==> config.mk <==
export PLATFORM = asap7
export DESIGN_NAME = conv_result_writer
export DESIGN_NICKNAME = d
export VERILOG_FILES = /design/src/rtl/conv_result_writer_pkg.sv /design/src/rtl/result_fifo.sv /design/src/rtl/conv_result_writer.sv
export SDC_FILE = /design/constraint.sdc
export NUM_CORES = 1
export LEC_CHECK = 0
export BUFFER_PORTS_ARGS = -buffer_cell BUFx2_ASAP7_75t_R
export CORE_ASPECT_RATIO = 1.75
export CORE_MARGIN = 1.2
export CORE_UTILIZATION = 25
export CORNER = BC
export CTS_BUF_LIST = BUFx2_ASAP7_75t_R
export DETAILED_ROUTE_END_ITERATION = 6
export PLACE_DENSITY = 0.47
export SLEW_MARGIN = 10
export SYNTH_ARGS = -nofsm -noshare
export SYNTH_HDL_FRONTEND = slang
export SYNTH_SLANG_ARGS = --single-unit
==> constraint.sdc <==
# times in ps, capacitances in fF
create_clock -name clk -period 1170 [get_ports clk]
set_clock_uncertainty 5 [all_clocks]
set_input_delay 58.5 -clock clk [delete_from_list [all_inputs] [get_ports clk]]
set_output_delay 58.5 -clock clk [all_outputs]
set_load 0.5 [all_outputs]
==> src/rtl/conv_result_writer_pkg.sv <==
// Shared definitions for the convolution result writer: FSM encoding,
// datapath widths and the frame-size helper.
package conv_result_writer_pkg;

   localparam int ADDR_W = 16;
   localparam int DATA_W = 32;

   typedef enum logic [1:0] {
      ST_IDLE = 2'd0,
      ST_RUN  = 2'd1,
      ST_FIN  = 2'd2
   } wr_state_t;

   // Element count of a frame, kept at 16 bits (8x8 product always fits).
   function automatic logic [15:0] frame_total(input logic [7:0] w, input logic [7:0] h);
      return 16'(w) * 16'(h);
   endfunction

endpackage

==> src/rtl/result_fifo.sv <==
// Small skid FIFO between the convolution result stream and the SRAM
// write stage. Pointers carry one extra wrap bit to tell full from empty.
module result_fifo #(
   parameter int DEPTH = 4,
   parameter int WIDTH = 32
) (
   input  logic             i_clk,
   input  logic             i_rst_n,
   input  logic             i_push,
   input  logic             i_pop,
   input  logic [WIDTH-1:0] i_data,
   output logic [WIDTH-1:0] o_data,
   output logic             o_full,
   output logic             o_empty
);

   localparam int PTR_W = $clog2(DEPTH);

   logic [WIDTH-1:0] r_mem [DEPTH];
   logic [PTR_W:0]   r_wr_ptr;
   logic [PTR_W:0]   r_rd_ptr;
   logic             w_do_push;
   logic             w_do_pop;

   assign o_empty   = (r_wr_ptr == r_rd_ptr);
   assign o_full    = (r_wr_ptr[PTR_W] != r_rd_ptr[PTR_W]) &&
                      (r_wr_ptr[PTR_W-1:0] == r_rd_ptr[PTR_W-1:0]);
   assign o_data    = r_mem[r_rd_ptr[PTR_W-1:0]];
   assign w_do_push = i_push && !o_full;
   assign w_do_pop  = i_pop && !o_empty;

   // Storage array; contents are meaningless until a push, so no reset.
   always_ff @(posedge i_clk) begin
      if (w_do_push) begin
         r_mem[r_wr_ptr[PTR_W-1:0]] <= i_data;
      end
   end

   // Read/write pointer advance; reset empties the FIFO.
   always_ff @(posedge i_clk or negedge i_rst_n) begin
      if (!i_rst_n) begin
         r_wr_ptr <= '0;
         r_rd_ptr <= '0;
      end else begin
         if (w_do_push) begin
            r_wr_ptr <= r_wr_ptr + 1'b1;
         end
         if (w_do_pop) begin
            r_rd_ptr <= r_rd_ptr + 1'b1;
         end
      end
   end

endmodule

==> src/rtl/conv_result_writer.sv <==
// Writes a row-major convolution result stream into output SRAM as a
// 2-D frame (base address, width, height, row stride), one word per cycle.
module conv_result_writer
   import conv_result_writer_pkg::*;
#(
   parameter int FIFO_DEPTH = 4,
   parameter int ADDR_W     = 16
) (
   input  logic                     clk,
   input  logic                     rst_n,
   input  logic                     start,
   input  logic [ADDR_W-1:0]        base_addr,
   input  logic [7:0]               out_w,
   input  logic [7:0]               out_h,
   input  logic [ADDR_W-1:0]        row_stride,
   input  logic                     in_valid,
   input  logic signed [DATA_W-1:0] in_data,
   output logic                     in_ready,
   output logic                     sram_wen,
   output logic [ADDR_W-1:0]        sram_addr,
   output logic signed [DATA_W-1:0] sram_d,
   output logic                     busy,
   output logic                     done,
   output logic [15:0]              wr_count
);

   wr_state_t                r_state;
   logic [ADDR_W-1:0]        r_row_base;
   logic [ADDR_W-1:0]        r_stride;
   logic [7:0]               r_width;
   logic [7:0]               r_col;
   logic [15:0]              r_total;
   logic [15:0]              r_accepted;
   logic [15:0]              r_wr_count;
   logic                     r_sram_wen;
   logic [ADDR_W-1:0]        r_sram_addr;
   logic signed [DATA_W-1:0] r_sram_d;
   logic                     r_busy;
   logic                     r_done;

   logic                     w_start_acc;
   logic [15:0]              w_start_total;
   logic                     w_in_ready;
   logic                     w_push;
   logic                     w_pop;
   logic                     w_full;
   logic                     w_empty;
   logic [DATA_W-1:0]        w_fifo_q;
   logic [ADDR_W-1:0]        w_col_ext;

   assign w_start_acc   = start && (r_state == ST_IDLE);
   assign w_start_total = frame_total(out_w, out_h);
   assign w_in_ready    = (r_state == ST_RUN) && !w_full && (r_accepted < r_total);
   assign w_push        = in_valid && w_in_ready;
   assign w_pop         = (r_state == ST_RUN) && !w_empty;
   assign w_col_ext     = {{(ADDR_W-8){1'b0}}, r_col};

   result_fifo #(
      .DEPTH (FIFO_DEPTH),
      .WIDTH (DATA_W)
   ) u_fifo (
      .i_clk   (clk),
      .i_rst_n (rst_n),
      .i_push  (w_push),
      .i_pop   (w_pop),
      .i_data  (in_data),
      .o_data  (w_fifo_q),
      .o_full  (w_full),
      .o_empty (w_empty)
   );

   // Frame control FSM with registered busy/done; FIN is entered once the
   // frame's final write is on the SRAM port, so done follows that write.
   always_ff @(posedge clk or negedge rst_n) begin
      if (!rst_n) begin
         r_state <= ST_IDLE;
         r_busy  <= 1'b0;
         r_done  <= 1'b0;
      end else begin
         case (r_state)
            ST_IDLE: begin
               r_done <= 1'b0;
               if (start) begin
                  r_busy <= 1'b1;
                  if (w_start_total == '0) begin
                     r_state <= ST_FIN;
                     r_done  <= 1'b1;
                  end else begin
                     r_state <= ST_RUN;
                  end
               end
            end
            ST_RUN: begin
               if (r_sram_wen && (r_wr_count == r_total)) begin
                  r_state <= ST_FIN;
                  r_done  <= 1'b1;
               end
            end
            ST_FIN: begin
               r_state <= ST_IDLE;
               r_busy  <= 1'b0;
               r_done  <= 1'b0;
            end
            default: begin
               r_state <= ST_IDLE;
               r_busy  <= 1'b0;
               r_done  <= 1'b0;
            end
         endcase
      end
   end

   // Frame configuration latch and input acceptance count.
   always_ff @(posedge clk or negedge rst_n) begin
      if (!rst_n) begin
         r_stride   <= '0;
         r_width    <= '0;
         r_total    <= '0;
         r_accepted <= '0;
      end else if (w_start_acc) begin
         r_stride   <= row_stride;
         r_width    <= out_w;
         r_total    <= w_start_total;
         r_accepted <= '0;
      end else if (w_push) begin
         r_accepted <= r_accepted + 16'd1;
      end
   end

   // Address generation: walk columns, step row base by stride at row end.
   always_ff @(posedge clk or negedge rst_n) begin
      if (!rst_n) begin
         r_row_base <= '0;
         r_col      <= '0;
      end else if (w_start_acc) begin
         r_row_base <= base_addr;
         r_col      <= '0;
      end else if (w_pop) begin
         if (r_col == r_width - 8'd1) begin
            r_col      <= '0;
            r_row_base <= r_row_base + r_stride;
         end else begin
            r_col <= r_col + 8'd1;
         end
      end
   end

   // SRAM write port: one registered write per FIFO pop; addr/data hold otherwise.
   always_ff @(posedge clk or negedge rst_n) begin
      if (!rst_n) begin
         r_sram_wen  <= 1'b0;
         r_sram_addr <= '0;
         r_sram_d    <= '0;
         r_wr_count  <= '0;
      end else begin
         r_sram_wen <= w_pop;
         if (w_pop) begin
            r_sram_addr <= r_row_base + w_col_ext;
            r_sram_d    <= w_fifo_q;
         end
         if (w_start_acc) begin
            r_wr_count <= '0;
         end else if (w_pop) begin
            r_wr_count <= r_wr_count + 16'd1;
         end
      end
   end

   assign in_ready  = w_in_ready;
   assign sram_wen  = r_sram_wen;
   assign sram_addr = r_sram_addr;
   assign sram_d    = r_sram_d;
   assign busy      = r_busy;
   assign done      = r_done;
   assign wr_count  = r_wr_count;

endmodule

==> impl_metrics.toml, run 1 <==
[cts]
clkSinkCount = 283
numCtsBuffers = 51
cts_setup_buffers = 0
h-tree-depth = 2
cts-root-buf = "BUFx2"
postCtsHoldBufs = 146
clk-insertion-delay-late_ps = 79
clk_pin_slew_worst_paths_ps = 19
tritoncts = "built"
clockBufferDepth = 3
cts-resized-gates = 0

[finish]
ff_latch_area_um2 = 96.1
synthToLayoutAreaGrowth_pct = 15.6
final_layout_size_suffix_gt1_frac = 0.433
antennaDiodeCount = 0
design_area_um2 = 280
fill_cells = 4435
multi_input_area_um2 = 128
nets = 2342

[route]
drc_errors = 0
vias_per_cell = 6.58
m3_length_um = 3180
wl_per_cell_um = 2.30
wl_um = 5870
vias = 16796
drt_iter0_drc = 235
drt-pass1-iter-count = 4
ant_nets = 0
wl_m2_um = 2130
m4_length_um = 387

[grt]
grt_pass1_vias = 16247
grtUsageTotal = 0.0621
grt_pass1_wl_um = 8960
grt_overflow = 0
grt_max_degree = 99

[floorplanning]
dieArea_mm2 = 0.00113
die_h_um = 43.5
core_um2 = 955
rows = 151
fp.dieW_um = 25.9
start_util = 0.253
ios = 152

[sta]
slew_headroom = 0.217
timing_hold_violations_final = 0
min_period_over_period = 0.445
setup_ws_ps = 649
setup-violations-final = 0
finalCriticalPeriod_ps = 521
drv_slew = 0
fin_tns_setup_ps = 0
max_clock_freq_mhz = 1920
max_slew.worst_pin.slew_ps = 251
rsz0062_at_grt = "false"

[power]
power.density_mw_per_mm2 = 8560
power_frac_seq = 0.331
clockPowerShare = 0.098
p_leak_nw = 157
netSwitchingFraction = 0.383
comb_power_share = 0.571
p_sw_mw = 0.915
ir_drop_mv = 1.69
p_int_mw = 1.48

[logic_synthesis]
yosys_warnings = 1
async_reset_ff_frac = 0.548
ys_types = 45
synth_cells = 1797
ys_seq_elements = 283
avgSynthCellArea_um2 = 0.135
ys_seq_area_frac = 0.397
synth_ff_type = "DFFASRHQNx1"
syn_area_um2 = 242

[placed_design]
place_area_um2 = 262
place_congestion = 0.558
dp_slack_ps = 581
portBuffers = 151
dp_hpwl_um = 4090

[worst_setup_path]
cp-end-kind = "flop"
path_class = "in -> reg"
crit_slowest_cell = "FAx1"
cpMostUsedCell = "FAx1"
startpoint_type = "input pin"
path_cells = "BUFx2 > BUFx2 > AND2x2 > FAx1 > INVx1 > FAx1 > INVx1 > FAx1 > INVx1 > FAx1 > OA211x2 > OR2x2 > OR5x1 > AO32x1 > XNOR2x2 > OR5x1 > OR5x1 > NAND2x1"
worstPathMaxFanout = 12
reg2reg_slack_ps = 723
cp.required_ps = 1226
cp_data_arrival_time_ps = 577
slowest_delay_ps = 83

[flow_run]
cap_viol_max_count = 0

[run_status]
status = "complete, no violations"

[worst_hold_path]
hold_path.class = "in -> reg"
[metal layers]
metal | share of wire | GRT usage | vias up
M1 | - | - | 6476
M2 | 0.36 | 0.125 | 9603
M3 | 0.54 | 0.143 | 586
M4 | 0.066 | 0.0164 | 131
M5 | 0.028 | 0.0144 | 0
M6 | 0 | 0 | 0
M7 | 0 | 0 | -
[logic make-up after synthesis]
| family | Yosys count | share of synthesized area |
|---|---|---|
| simple gates | 518 | 0.190 |
| compound gates | 484 | 0.221 |
| buf+inv | 343 | 0.0748 |
| flops | 283 | 0.397 |
| xor+xnor | 103 | 0.0685 |
| fa+ha+maj | 65 | 0.0479 |
| other cells | 1 | 0.000181 |
[area by class of cell]
class                      instances  area share
sequential                       283       0.344
timing repair buffer             316      0.0833
multi-input combinational       1170       0.457
inverter                         239      0.0374
tap                              302      0.0315
tie                              155      0.0243
clock buffer                      80      0.0209
clock inverter                     9     0.00203
[final timing paths]
kind                            depth (start not counted)                    from                         end
worst max-delay path                                   18                out_w[0]            done$_DFFE_PN0P_
worst min-delay path                                    5           base_addr[10]  r_row_base[10]$_DFFE_PN0P_
worst max register to register                         16    r_col[0]$_DFFE_PN0P_   sram_addr[15]$_DFFE_PN0P_
worst min register to register                          1  sram_d[15]$_DFFE_PN0P_      sram_d[15]$_DFFE_PN0P_
max in group asynchronous                               4                   rst_n      r_total[6]$_DFFE_PN0P_
min in group asynchronous                               3                   rst_n      sram_d[14]$_DFFE_PN0P_
[cell usage in the layout (no fill, tap or decap), types with 84 or more instances in the layout]
| cell | count |
|---|---|
| AND2x2 | 140 |
| AO21x1 | 113 |
| BUFx2 | 383 |
| DFFASRHQNx1 | 155 |
| DFFHQNx1 | 128 |
| INVx1 | 239 |
| NAND2x1 | 205 |
| OA211x2 | 84 |
| OA21x2 | 166 |
| TIEHIx1 | 155 |
[worst max-delay path, delay by kind of cell]
kind	cells	cell delay [ps]
fa+ha+maj	4	173
xor+xnor	1	22
buf+inv	5	78
compound gates	2	84
simple gates	6	157
[stage by stage]
| stage | instances | util | total power [mW] | hold slack [ps] |
|---|---|---|---|---|
| 6_report | 2554 | 0.293 | 2.39 | 13.0 |
| 5_1_grt | 2554 | 0.293 | 2.50 | 0.250 |
| 4_1_cts | 2547 | 0.292 | 2.42 | 0.195 |
| 3_5_place_dp | 2312 | 0.274 | 2.17 | 34.4 |
| 3_3_place_gp | 2312 | 0.274 | 2.16 | 34.1 |
| 2_1_floorplan | 1951 | - | 1.99 | 33.0 |
[synthesized netlist by cell type, types with 37 or more instances]
| master | n | area share |
|---|---|---|
| INVx1 | 239 | 0.043 |
| NOR2x1 | 42 | 0.015 |
| AND3x1 | 37 | 0.013 |
| AO21x1 | 113 | 0.041 |
| XNOR2x2 | 67 | 0.044 |
| DFFHQNx1 | 128 | 0.15 |
| FAx1 | 42 | 0.035 |
| OA21x2 | 166 | 0.070 |
| OR3x1 | 39 | 0.014 |
| DFFASRHQNx1 | 155 | 0.24 |
| AOI21x1 | 47 | 0.023 |
| NAND2x1 | 205 | 0.074 |
| AND2x2 | 140 | 0.051 |
| BUFx2 | 102 | 0.031 |
| OA211x2 | 84 | 0.041 |
[power groups by stage]
stage / combinational, mW / sequential (mW) / clock [mW]
after global routing: 1.44 / 0.805 / 0.256
final: 1.37 / 0.793 / 0.234
after floorplan: 1.22 / 0.769 / 0
after CTS: 1.38 / 0.795 / 0.243
after detailed placement: 1.36 / 0.807 / 0
after global placement: 1.35 / 0.805 / 0
[flip-flops by register name (all words and copies together) (netlist names), 3 cells and up]
register / cells
r_col: 8
u_fifo.r_rd_ptr: 3
u_fifo.r_mem: 128
sram_d: 32
r_accepted: 16
r_total: 16
r_stride: 16
r_width: 8
r_row_base: 16
u_fifo.r_wr_ptr: 3
sram_addr: 16
wr_count: 16
(Power assumes the default switching activity.)
==> run 2: changes to the inputs <==
Settings changed: PLACE_DENSITY 0.47 to 0.48.
Clock period 1170 ps to 470 ps, I/O delays scaled along.
==> run 2 against run 1 <==
Compared with the run above:
- utilization up 2.5 points
- non-clock buffer count up 304
- die area unchanged
- flip-flop and latch count unchanged
- combinational power rose to 2.7 times the previous value
- sequential power up 150%
- sequential share of layout area down 2.7 points
- hold slack worse by 6.0 ps
- first-iteration DRC count up 32%
- global-route usage up 0.20 points
- critical endpoint unchanged
- largest cell class unchanged
- largest power group unchanged
==> impl_metrics.toml, run 2 (synthesis gave the netlist of run 1 again) <==
[worst_setup_path]
startpoint_type = "input pin"
path_class = "in -> reg"
path_buf_inv = 4
ff2ff_path_depth = 16
reg2reg_slack_ps = 24
worstSetupPathDepth = 17
cp.required_ps = 526
r2r_start = "r_col[1]$_DFFE_PN0P_"
cpLargestDelayFamily = "adder cells"
cp-end-kind = "flop"
slowest_delay_ps = 70
worstPathMaxFanout = 5
critPathLaunch = "out_w[0]"
cp_data_arrival_time_ps = 507
crit_slowest_cell = "FAx1"
path_cells = "BUFx2 > BUFx2 > BUFx2 > AND2x2 > FAx1 > INVx1 > FAx1 > XOR2x2 > FAx1 > FAx1 > XNOR2x2 > XNOR2x2 > OR5x1 > OR5x1 > OR5x1 > OR5x1 > NAND2x1"

[cts]
numCtsBuffers = 50
clk-insertion-delay-late_ps = 78
cts-root-buf = "BUFx2"
clk_pin_slew_worst_paths_ps = 18
cts-resized-gates = 0
clockBufferDepth = 3
tritoncts = "built"
h-tree-depth = 2
clkSinkCount = 283

[worst_hold_path]
hold_path.class = "in -> async"

[grt]
grt_pass1_vias = 18015
grt_pass1_wl_um = 9400
grtUsageTotal = 0.0642
grt_overflow = 0
grt_max_degree = 99

[sta]
finalCriticalPeriod_ps = 451
timing_hold_violations_final = 0
rsz0062_at_grt = "false"
slew_headroom = 0.373
drv_slew = 0
max_clock_freq_mhz = 2220
min_period_over_period = 0.960
setup-violations-final = 0
max_slew.worst_pin.slew_ps = 201

[floorplanning]
dieArea_mm2 = 0.00113
fp.dieW_um = 25.9
die_h_um = 43.5
start_util = 0.253
ios = 152
rows = 151
core_um2 = 955

[finish]
final_util = 0.317
final_cell_mix = "BUFx2, INVx1, NAND2x1"
largest_reg_flops = 128
nets = 2645
stdcell_count = 2857
fill_cells = 4552
layout_commonest_cell = "BUFx2"
final_layout_size_suffix_gt1_frac = 0.500
antennaDiodeCount = 0
multi_input_area_um2 = 128
ff_latch_area_um2 = 96.1
synthToLayoutAreaGrowth_pct = 25.4

[route]
wl_per_cell_um = 2.10
m3_length_um = 3280
vias = 18048
ant_nets = 0
vias_per_cell = 6.32
wl_m2_um = 2150
top_layer = "M5"
drt_iter0_drc = 311
drt-pass1-iter-count = 4
wl_um = 6010
m4_length_um = 378
drc_errors = 0

[power]
clockPowerShare = 0.093
netSwitchingFraction = 0.376
ir_drop_mv = 3.92
power.density_mw_per_mm2 = 20500
p_leak_nw = 174
power_frac_seq = 0.317
p_int_mw = 3.88
comb_power_share = 0.590
p_sw_mw = 2.34

[placed_design]
place_congestion = 0.537
place_inst = 2371
portBuffers = 151
dp_hpwl_um = 4140

[flow_run]
cap_viol_max_count = 0

[run_status]
status = "complete, no violations"
## run 2: changes by cell type in the layout (fill, tap and decap cells not counted), moves of 3 or more
cell / delta
INVx3: -3
AND2x4: +5
BUFx3: +51
AND2x2: -5
BUFx6f: +8
BUFx2: +246
## run 2: worst register-to-register path: stages, from the launching register on
cell and delay [ps]:
DFFASRHQNx1 53, INVx1 22, FAx1 25, INVx1 15, FAx1 23, MAJx2 30
MAJx2 23, MAJx2 21, MAJx2 20, INVx1 9, FAx1 30, OR3x1 34
OR2x2 25, OR3x1 32, OR3x1 28, XOR2x2 26, AO21x1 13
## run 2: metrics by stage
stage | cell area [um^2] | TNS [ps] | setup slack (ps) | power [mW] | hold WS (ps)
2_1_floorplan | 250 | -46.5 | -18.8 | 4.95 | 1.60
4_1_cts | 303 | 0 | 25.2 | 6.26 | 0.138
3_3_place_gp | 268 | -99.8 | -36.4 | 5.46 | 33.3
5_1_grt | 303 | 0 | 11.5 | 6.48 | 0.0725
6_report | 303 | 0 | 18.9 | 6.21 | 7.01
3_5_place_dp | 268 | -110 | -39.5 | 5.48 | 33.3
## run 2: repair_timing
item,in CTS,in global routing
hold endpoints to repair,263,4
setup buffers,0,0
endpoints found under the setup margin,0,0
hold buffers,394,4
## run 2: cell type report
type                    count  share of cell area
tie cells                 155              0.0224
inverters                 239              0.0345
clock inverters             7             0.00139
well taps                 302              0.0290
multi-input cells        1170               0.422
clock buffers              81              0.0195
repair buffers            620               0.154
flip-flops and latches    283               0.317
## run 2: power by group through the flow
stage	Sequential, mW	Clock (mW)	Combinational (mW)
3_5_place_dp	2.01	0	3.48
3_3_place_gp	2.00	0	3.46
5_1_grt	2.00	0.629	3.85
4_1_cts	1.97	0.596	3.69
6_report	1.97	0.575	3.66
2_1_floorplan	1.91	0	3.04
## run 2: worst paths after layout
| path | to |
|---|---|
| max in group asynchronous | r_accepted[1]$_DFFE_PN0P_ |
| hold reg to reg | sram_d[28]$_DFFE_PN0P_ |
| min in group clk | r_row_base[12]$_DFFE_PN0P_ |
| hold / removal | wr_count[15]$_DFFE_PN0P_ |
| setup / recovery | done$_DFFE_PN0P_ |
| setup reg to reg | sram_addr[15]$_DFFE_PN0P_ |
## run 2: metal layers
metal  vias up  GRT usage
M7           -          0
M6           0          0
M5           0     0.0167
M4         127     0.0154
M3         659      0.149
M2       10182      0.127
M1        7080          -
==> run 3: changes to the inputs <==
Settings changed: CAP_MARGIN from default to 10, CORE_ASPECT_RATIO 1.75 to 1.2.
==> run 3 against run 2 <==
Compared with the run above:
- non-clock buffer count rose by 17
- largest power group unchanged
- hold slack gained 5.1 ps
- critical path depth grew 1
- highest routed layer unchanged
- sequential share of layout area decreased by 0.20 points
- flip-flop and latch count did not move
- critical endpoint is now r_state[1]$_DFFE_PN0P_
- combinational power about the same
==> impl_metrics.toml, run 3 (synthesis gave the netlist of run 1 again) <==
[grt]
grt_pass1_wl_um = 9240
grt_max_degree = 99
grt_overflow = 0
grt_pass1_vias = 17890
grtUsageTotal = 0.0628

[worst_setup_path]
r2r_end = "sram_addr[15]$_DFFE_PN0P_"
startpoint_type = "input pin"
worstSetupEndpoint = "r_state[1]$_DFFE_PN0P_"
cp.required_ps = 526
critPathLaunch = "out_w[1]"
cp-end-kind = "flop"
ff2ff_path_depth = 16
reg2reg_slack_ps = 40
cp_data_arrival_time_ps = 511
worstPathMaxFanout = 7
path_class = "in -> reg"
r2r_start = "r_col[0]$_DFFE_PN0P_"

[power]
ir_drop_mv = 4.58
p_leak_nw = 176
power.density_mw_per_mm2 = 20400

[floorplanning]
rows = 125
core_um2 = 957
dieArea_mm2 = 0.00112
start_util = 0.253
fp.dieW_um = 30.8
die_h_um = 36.5
ios = 152

[route]
wl_per_cell_um = 2.02
drt_iter0_drc = 343
drt-pass1-iter-count = 4
drc_errors = 0
vias_per_cell = 6.27
vias = 18128
ant_nets = 0
wl_um = 5850

[finish]
nets = 2665
design_area_um2 = 305
layout_commonest_cell = "BUFx2"
final_layout_size_suffix_gt1_frac = 0.505
largest_reg_flops = 128
final_cell_mix = "BUFx2, INVx1, NAND2x1"
fill_cells = 4630
synthToLayoutAreaGrowth_pct = 26.2
antennaDiodeCount = 0
stdcell_count = 2892

[sta]
finalCriticalPeriod_ps = 455
setup-violations-final = 0
rsz0062_at_grt = "false"
max_clock_freq_mhz = 2200
max_slew.worst_pin.slew_ps = 213
timing_hold_violations_final = 0
slew_headroom = 0.334
min_period_over_period = 0.967
drv_slew = 0

[flow_run]
cap_viol_max_count = 0

[worst_hold_path]
hold_path.class = "in -> reg"
min_from = "base_addr[1]"

[cts]
numCtsBuffers = 53
cts-root-buf = "BUFx2"
clockBufferDepth = 3
h-tree-depth = 2
clk-insertion-delay-late_ps = 81
tritoncts = "built"
clkSinkCount = 283
clk_pin_slew_worst_paths_ps = 19

[placed_design]
place_inst = 2387
place_area_um2 = 269
dp_hpwl_um = 3910
portBuffers = 151
place_congestion = 0.533

[run_status]
status = "complete, no violations"
## run 3: critical path, stage by stage
cell     delay, ps
BUFx2           11
BUFx2           12
BUFx2           12
BUFx2           19
AND2x2          21
FAx1            16
INVx1           14
FAx1            44
XOR2x2          29
FAx1            70
FAx1            37
XNOR2x2         28
XNOR2x2         25
OR5x1           32
OR5x1           33
OR5x1           36
OR5x1           37
OAI21x1          8
## run 3: power by group
group          leakage (nW)  total [mW]  internal [mW]  switching [mW]
Sequential             36.2        1.98           1.58           0.398
Combinational           136        3.67           2.08            1.59
Clock                  3.94       0.586          0.223           0.363
## run 3: area by class of cell
class	count	area, um^2	area share
sequential	283	96.1	0.315
multi-input combinational	1170	128	0.420
tie	155	6.78	0.0222
tap	313	9.13	0.0299
clock buffer	76	5.54	0.0182
clock inverter	19	1.12	0.00368
timing repair buffer	637	48.1	0.158
inverter	239	10.5	0.0342
## run 3: through the flow
step / hold slack [ps] / power, mW / util / setup TNS [ps] / worst slack (ps)
2_1_floorplan: 1.60 / 4.95 / - / -46.5 / -18.8
3_3_place_gp: 33.4 / 5.46 / 0.281 / -95.3 / -32.7
3_5_place_dp: 33.5 / 5.48 / 0.281 / -99.8 / -34.5
4_1_cts: 0.261 / 6.28 / 0.319 / 0 / 22.7
5_1_grt: 0.0978 / 6.52 / 0.319 / 0 / 7.55
6_report: 12.1 / 6.23 / 0.319 / 0 / 15.4
## run 3: metal layers
| metal | share of wire | vias to the layer above | wire length [um] | GRT usage |
|---|---|---|---|---|
| M2 | 0.41 | 10261 | 2380 | 0.138 |
| M1 | - | 7125 | - | - |
| M7 | 0 | - | 0 | 0 |
| M3 | 0.51 | 608 | 3000 | 0.138 |
| M4 | 0.057 | 134 | 331 | 0.0149 |
| M5 | 0.024 | 0 | 140 | 0.0114 |
| M6 | 0 | 0 | 0 | 0 |
## run 3: timing repair
| item | CTS | global route |
|---|---|---|
| hold buffers | 404 | 6 |
| setup endpoints to repair | 0 | 0 |
| endpoints found under the hold margin | 220 | 10 |
| setup buffers | 0 | 0 |
| gates resized for setup | 0 | 0 |
## run 3: worst min path at each step
stage	to	slack, ps	cells past startpoint
after CTS	u_fifo.r_mem[2][6]$_DFFE_PP_	0.3	6
after global placement	r_stride[9]$_DFFE_PN0P_	33	2
after global routing	r_row_base[1]$_DFFE_PN0P_	0.1	8
final	r_row_base[1]$_DFFE_PN0P_	12	8
after floorplan	busy$_DFFE_PN0P_	2	0
after detailed placement	r_stride[9]$_DFFE_PN0P_	34	2
